File: src/rtl/seg7_scan_ctrl.sv
// Multiplexed 7-segment scan controller: one shared BCD decoder, blanked slot
// transitions, frame-synchronous shadow update, leading-zero and invalid-code blanking.

module seg7_scan_lane #(
  parameter bit IS_LSD = 1'b0
) (
  input  logic [3:0] code,
  input  logic       upper_zero,
  input  logic       lz_en,
  output logic       valid,
  output logic       supp
);
  assign valid = (code <= 4'd9);
  // the least significant digit always shows, even when the whole value is zero
  assign supp  = lz_en && !IS_LSD && upper_zero && (code == 4'd0);
endmodule

module seg7_scan_ctrl #(
  parameter int NUM_DIGITS   = 4,
  parameter int REFRESH_DIV  = 1000,
  parameter int BLANK_CYCLES = 2
) (
  input  logic                    clk,
  input  logic                    rst,
  input  logic [4*NUM_DIGITS-1:0] bcd_in,
  input  logic [NUM_DIGITS-1:0]   dp_in,
  input  logic                    load,
  input  logic                    lz_en,
  output logic [3:0]              bcd_out,
  output logic [NUM_DIGITS-1:0]   dig_en,
  output logic                    dp_out,
  output logic                    frame_done,
  output logic                    err
);
  localparam int IW   = $clog2(NUM_DIGITS);
  localparam int CMAX = (REFRESH_DIV > BLANK_CYCLES) ? REFRESH_DIV : BLANK_CYCLES;
  localparam int CW   = $clog2(CMAX + 1);

  typedef struct packed {
    logic [NUM_DIGITS-1:0][3:0] code;
    logic [NUM_DIGITS-1:0]      dp;
    logic                       lz;
  } disp_t;

  typedef enum logic {BLANK, SHOW} state_t;

  state_t          state, state_nx;
  logic [IW-1:0]   idx, idx_nx;
  logic [CW-1:0]   cnt, cnt_nx;
  disp_t           shadow, pending, in_req, sh_nx;
  logic            pend_vld;
  logic            blank_entry, show_entry, wrap, sh_upd;
  logic [NUM_DIGITS-1:0] valid, supp, upz;

  assign in_req = {bcd_in, dp_in, lz_en};

  // Lane flags follow the shadow as it will be after this edge, so the
  // outputs registered on the wrap edge already reflect freshly loaded data.
  for (genvar g = 0; g < NUM_DIGITS; g++) begin : g_lane
    if (g == NUM_DIGITS-1) begin : g_top
      assign upz[g] = 1'b1;
    end else begin : g_low
      assign upz[g] = upz[g+1] && (sh_nx.code[g+1] == 4'd0);
    end
    seg7_scan_lane #(.IS_LSD(g == 0)) u_lane (
      .code       (sh_nx.code[g]),
      .upper_zero (upz[g]),
      .lz_en      (sh_nx.lz),
      .valid      (valid[g]),
      .supp       (supp[g])
    );
  end

  always_comb begin
    state_nx    = state;
    idx_nx      = idx;
    cnt_nx      = cnt + 1'b1;
    blank_entry = 1'b0;
    show_entry  = 1'b0;
    unique case (state)
      BLANK: if (cnt == CW'(BLANK_CYCLES-1)) begin
        state_nx   = SHOW;
        cnt_nx     = '0;
        show_entry = 1'b1;
      end
      SHOW: if (cnt == CW'(REFRESH_DIV-1)) begin
        state_nx    = BLANK;
        cnt_nx      = '0;
        blank_entry = 1'b1;
        idx_nx      = (idx == IW'(NUM_DIGITS-1)) ? '0 : idx + 1'b1;
      end
    endcase
    wrap   = blank_entry && (idx == IW'(NUM_DIGITS-1));
    sh_nx  = shadow;
    sh_upd = 1'b0;
    if (wrap && load) begin
      sh_nx  = in_req;
      sh_upd = 1'b1;
    end else if (wrap && pend_vld) begin
      sh_nx  = pending;
      sh_upd = 1'b1;
    end
  end

  always_ff @(posedge clk or posedge rst) begin
    if (rst) begin
      state      <= BLANK;
      idx        <= '0;
      cnt        <= '0;
      shadow     <= '0;
      pending    <= '0;
      pend_vld   <= 1'b0;
      bcd_out    <= '0;
      dig_en     <= '0;
      dp_out     <= 1'b0;
      frame_done <= 1'b0;
      err        <= 1'b0;
    end else begin
      state      <= state_nx;
      idx        <= idx_nx;
      cnt        <= cnt_nx;
      shadow     <= sh_nx;
      frame_done <= wrap;
      if (wrap) begin
        pend_vld <= 1'b0;
      end else if (load) begin
        pending  <= in_req;
        pend_vld <= 1'b1;
      end
      if (blank_entry) begin
        dig_en  <= '0;
        bcd_out <= valid[idx_nx] ? sh_nx.code[idx_nx] : 4'hF;
        dp_out  <= sh_nx.dp[idx_nx] && !supp[idx_nx];
        if (sh_upd && (&valid))
          err <= 1'b0;
        else if (!valid[idx_nx])
          err <= 1'b1;
      end else if (show_entry) begin
        dig_en <= (valid[idx] && !supp[idx]) ? (NUM_DIGITS'(1) << idx) : '0;
      end
    end
  end
endmodule

File: config.mk
export PLATFORM = asap7
export DESIGN_NAME = seg7_scan_ctrl
export DESIGN_NICKNAME = d
export VERILOG_FILES = /design/src/rtl/seg7_scan_ctrl.sv
export SDC_FILE = /design/constraint.sdc
export NUM_CORES = 1
export LEC_CHECK = 0
export ABC_AREA = 1
export ABC_CLOCK_PERIOD_IN_PS = 435
export BUFFER_PORTS_ARGS = -buffer_cell BUFx2_ASAP7_75t_R
export CORE_MARGIN = 2
export CORE_UTILIZATION = 31
export CORNER = TC
export CTS_BUF_LIST = BUFx2_ASAP7_75t_R BUFx4_ASAP7_75t_R BUFx8_ASAP7_75t_R
export CTS_CLUSTER_DIAMETER = 10
export DETAILED_ROUTE_END_ITERATION = 6
export GPL_TIMING_DRIVEN = 0
export PLACE_DENSITY = 0.61
export SLEW_MARGIN = 5
export SYNTH_ARGS = -nofsm -noshare
export SYNTH_HDL_FRONTEND = slang
export SYNTH_SLANG_ARGS = --single-unit
File: constraint.sdc
# times in ps, capacitances in fF
create_clock -name clk -period 435 [get_ports clk]
set_input_delay 0 -clock clk [delete_from_list [all_inputs] [get_ports clk]]
set_output_delay 0 -clock clk [all_outputs]
set_load 5 [all_outputs]
==> impl_results.md <==
- Run status: completed
- Clock-pin slew reported for the worst setup and hold paths after clock tree synthesis: 23 ps
- Worst voltage drop across the vdd grid: 1210 uV
- Transition time of the tightest slew-check pin: 93.8 ps
- Launch point of the worst hold path: bcd_in[0]
- Crit path arrival time: 470 ps
- Fraction of final layout cells with drive strength greater than 1: 36.8%
- Count of H-tree levels built during CTS: 3
- Layout filler cell count: 989
- Fraction of post-synthesis cell area in the top cell type by area: 41.4%
- Final total power: 319 uW
- Total die area: 327 um2
- Largest net degree at the start of global routing: 25
- Category of the most critical setup path: reg -> reg
- Clk Tree Root Cell: BUFx4
- Std-Cell Rows: 51
- Cells taking the most area after synthesis: DFFASRHQNx1 41%, NOR2x1 6.7%, OAI21x1 6.5%, AOI21x1 6.3%, NAND2x1 5.8%
- GRT overflow: 0
- Register bit count reported by yosys: 67
- Global-route wire length before repair: 2250 um
- Floorplan die width: 18.1 um
- Power per standard cell area: 3900 nW/um2
- Global-route usage over all layers: 5.42%
- Number of instances in the synthesized netlist: 448
- Clock latency at the later pin of the worst-skew pair: 64 ps
- Count of endpoints failing hold in the final timing report: 0
- Setup clock skew after layout: 3.71 ps
- Post-layout net count: 704
- Drt pass-1 iters: 4
- Post-DP Area: 70.4 um2
- Clk sinks: 67
- Remaining antenna violation count after routing: 0
- CTS tree: done
- Number of distinct library cells after synthesis: 38
- Post-route DRC violation count: 0
- Total number of vias: 4855
- Die height: 18.1 um
- Max Transition Viols Final: 0
- Sequential area share after synthesis: 41.4%
- Effective utilization at floorplan: 31.9%
- Kind of end point of the critical path: flip-flop
- Number of warning messages in the yosys log: 1
- Clock buffers created by TritonCTS: 9
- Critical Path RT: 483 ps
- Core box area: 193 um2
- Static leakage power: 0.0730 uW
- Number of setup violations in the final report: 0
- Max-slew headroom: 70.7%
- Final critical-path required period: 422 ps
- Number of maximum-capacitance violations: 0
- Final worst path period share: 97.0%
- Top cell type by total area after synthesis: DFFASRHQNx1
- Layout overhead on the synthesized area: 33.5%
- Number of diodes added for antenna fixing: 0
- Iter 0 DRT Violations: 97
- Final-layout setup total negative slack: 0 ps
- Via count of the first global-routing pass: 4440
- Critical-path maximum fanout: 8
- Routed wire length: 1480 um
- Fraction of registers with async set or reset after synthesis: 100%
- Buffers added on ports: 34
- Leading post-synthesis cells by instance count: 77 x INVx1, 67 x DFFASRHQNx1, 47 x NOR2x1
- Upper clock frequency limit: 2370 MHz
- Top-count cell post-synth: INVx1
- Cell area after layout: 82.0 um2
- Startpoint types: flip-flop
- Most used flip-flop cell after synthesis: DFFASRHQNx1
- Cell Area, Synth: 61.4 um2
- DPL Wire Length: 1050 um
- DR vias/cell: 6.17
- Utilization after layout: 42.6%
- Clock buffer depth: 2
- Average size of a mapped cell: 0.137 um2
- Number of ports placed on the die boundary: 35
- Average routed wire per standard cell: 1.88 um
- Weighted congestion at the end of routability-driven global placement: 0.564
- Worst R2R Start: cnt[1]
- Path class of the lowest-slack min-delay path: in -> reg
- Crit path launch: cnt[1]
## cells by family (layout without fill, tap and decap cells)
kind of cell           after synthesis  after routing  share of synthesized area, %
buffers and inverters               96            267                          8.69
AO/OA/AOI/OAI                      127            127                          22.8
AND/OR/NAND/NOR                    153            153                          26.0
flip-flops                          67             67                          41.4
other                                1             67                        0.0712
XOR/XNOR                             4              4                          1.04
## final timing paths
| check | slack, ps | cells past startpoint | endpoint |
|---|---|---|---|
| max | 13 | 14 | dig_en[1] |
| min | 7 | 5 | shadow[5] |
| max reg2reg | 13 | 14 | dig_en[1] |
| min reg2reg | 58 | 1 | bcd_out[3] |
| max in group asynchronous | 370 | 6 | shadow[1] |
| min in group asynchronous | 12 | 6 | pending[16] |
## worst max-delay path: stages, from the launching register on
cell and delay [ps]:
DFFASRHQNx1 71, BUFx3 27, NOR3x1 23, NAND2x1 24
NOR3x1 24, NAND3x2 39, BUFx6f 32, AOI21x1 11
AOI21x1 30, NOR2x2 20, NAND2x1 18, NOR2x1 19
NAND3x1 22, NAND3x1 22, OAI21x1 17
## area by class of cell
class	instances	area, um2	area share, %
flip-flops and latches	67	25.4	31.0
multi-input cells	284	31.0	37.8
clock inverters	5	0.335	0.409
tie cells	67	2.93	3.57
clock buffers	11	1.17	1.42
inverters	79	3.51	4.29
repair buffers	155	12.7	15.5
plain buffers	17	1.98	2.42
well taps	102	2.97	3.63
## metrics by stage
stage	worst slack, ps	hold WS, ps	cells
6_report	13.1	7.36	787
5_1_grt	-2.85	4.78	787
4_1_cts	0.356	0.646	751
3_5_place_dp	-14.0	29.0	652
3_3_place_gp	-10.8	28.3	650
2_1_floorplan	32.1	7.91	514
## power by group
group	leakage, uW	internal (uW)	switching (uW)
Sequential	0.0124	149	4.62
Combinational	0.0589	22.8	24.8
Clock	0.00171	50.9	67.5
Total	0.0730	222	97.0
## cell usage in the layout (no fill, tap or decap), types with 2 or more instances in the layout
cell type and count:
BUFx4 9, INVx3 4, AOI21x1 33, NOR2x2 18, INVx2 4, OA21x2 21
AND5x1 2, DFFASRHQNx1 67, XOR2x2 3, NAND2x2 4, NAND2x1 41, OR4x1 10
NAND3x1 4, INVx1 76, TIEHIx1 67, AND4x1 3, AOI22x1 4, NOR3x2 2
OR3x1 3, AND2x2 8, OAI21x1 34, BUFx3 39, OAI22x1 2, NAND3x2 2
NOR2x1 43, NOR3x1 3, AOI211x1 2, AND3x1 8, BUFx2 118, BUFx6f 11
BUFx4f 2, AO21x1 28, BUFx16f 2
## sequential cells by signal (all words and copies together) (netlist names)
signal	cells
bcd_out	4
frame_done	1
pending	21
dig_en	4
err	1
idx	2
cnt	10
state	1
pend_vld	1
shadow	21
dp_out	1
## metal layers
| metal | vias up | wire length [um] | part of all wire (%) | GRT usage (%) |
|---|---|---|---|---|
| M1 | 1839 | - | - | - |
| M2 | 2735 | 563 | 38 | 11.9 |
| M3 | 246 | 750 | 51 | 11.1 |
| M4 | 35 | 127 | 8.6 | 1.73 |
| M5 | 0 | 37 | 2.5 | 1.60 |
| M6 | 0 | 0 | 0 | 0 |
| M7 | - | 0 | 0 | 0 |
## timing repair
| action | CTS | global route |
|---|---|---|
| setup buffers | 7 | 35 |
| setup endpoints to repair | 4 | 8 |
| gates resized for setup | 1 | 14 |
| pin swaps | 0 | 21 |
| hold buffers | 76 | 4 |
| endpoints found under the hold margin | 63 | 4 |
| cloned | 0 | 3 |
(Power assumes the default switching activity.)
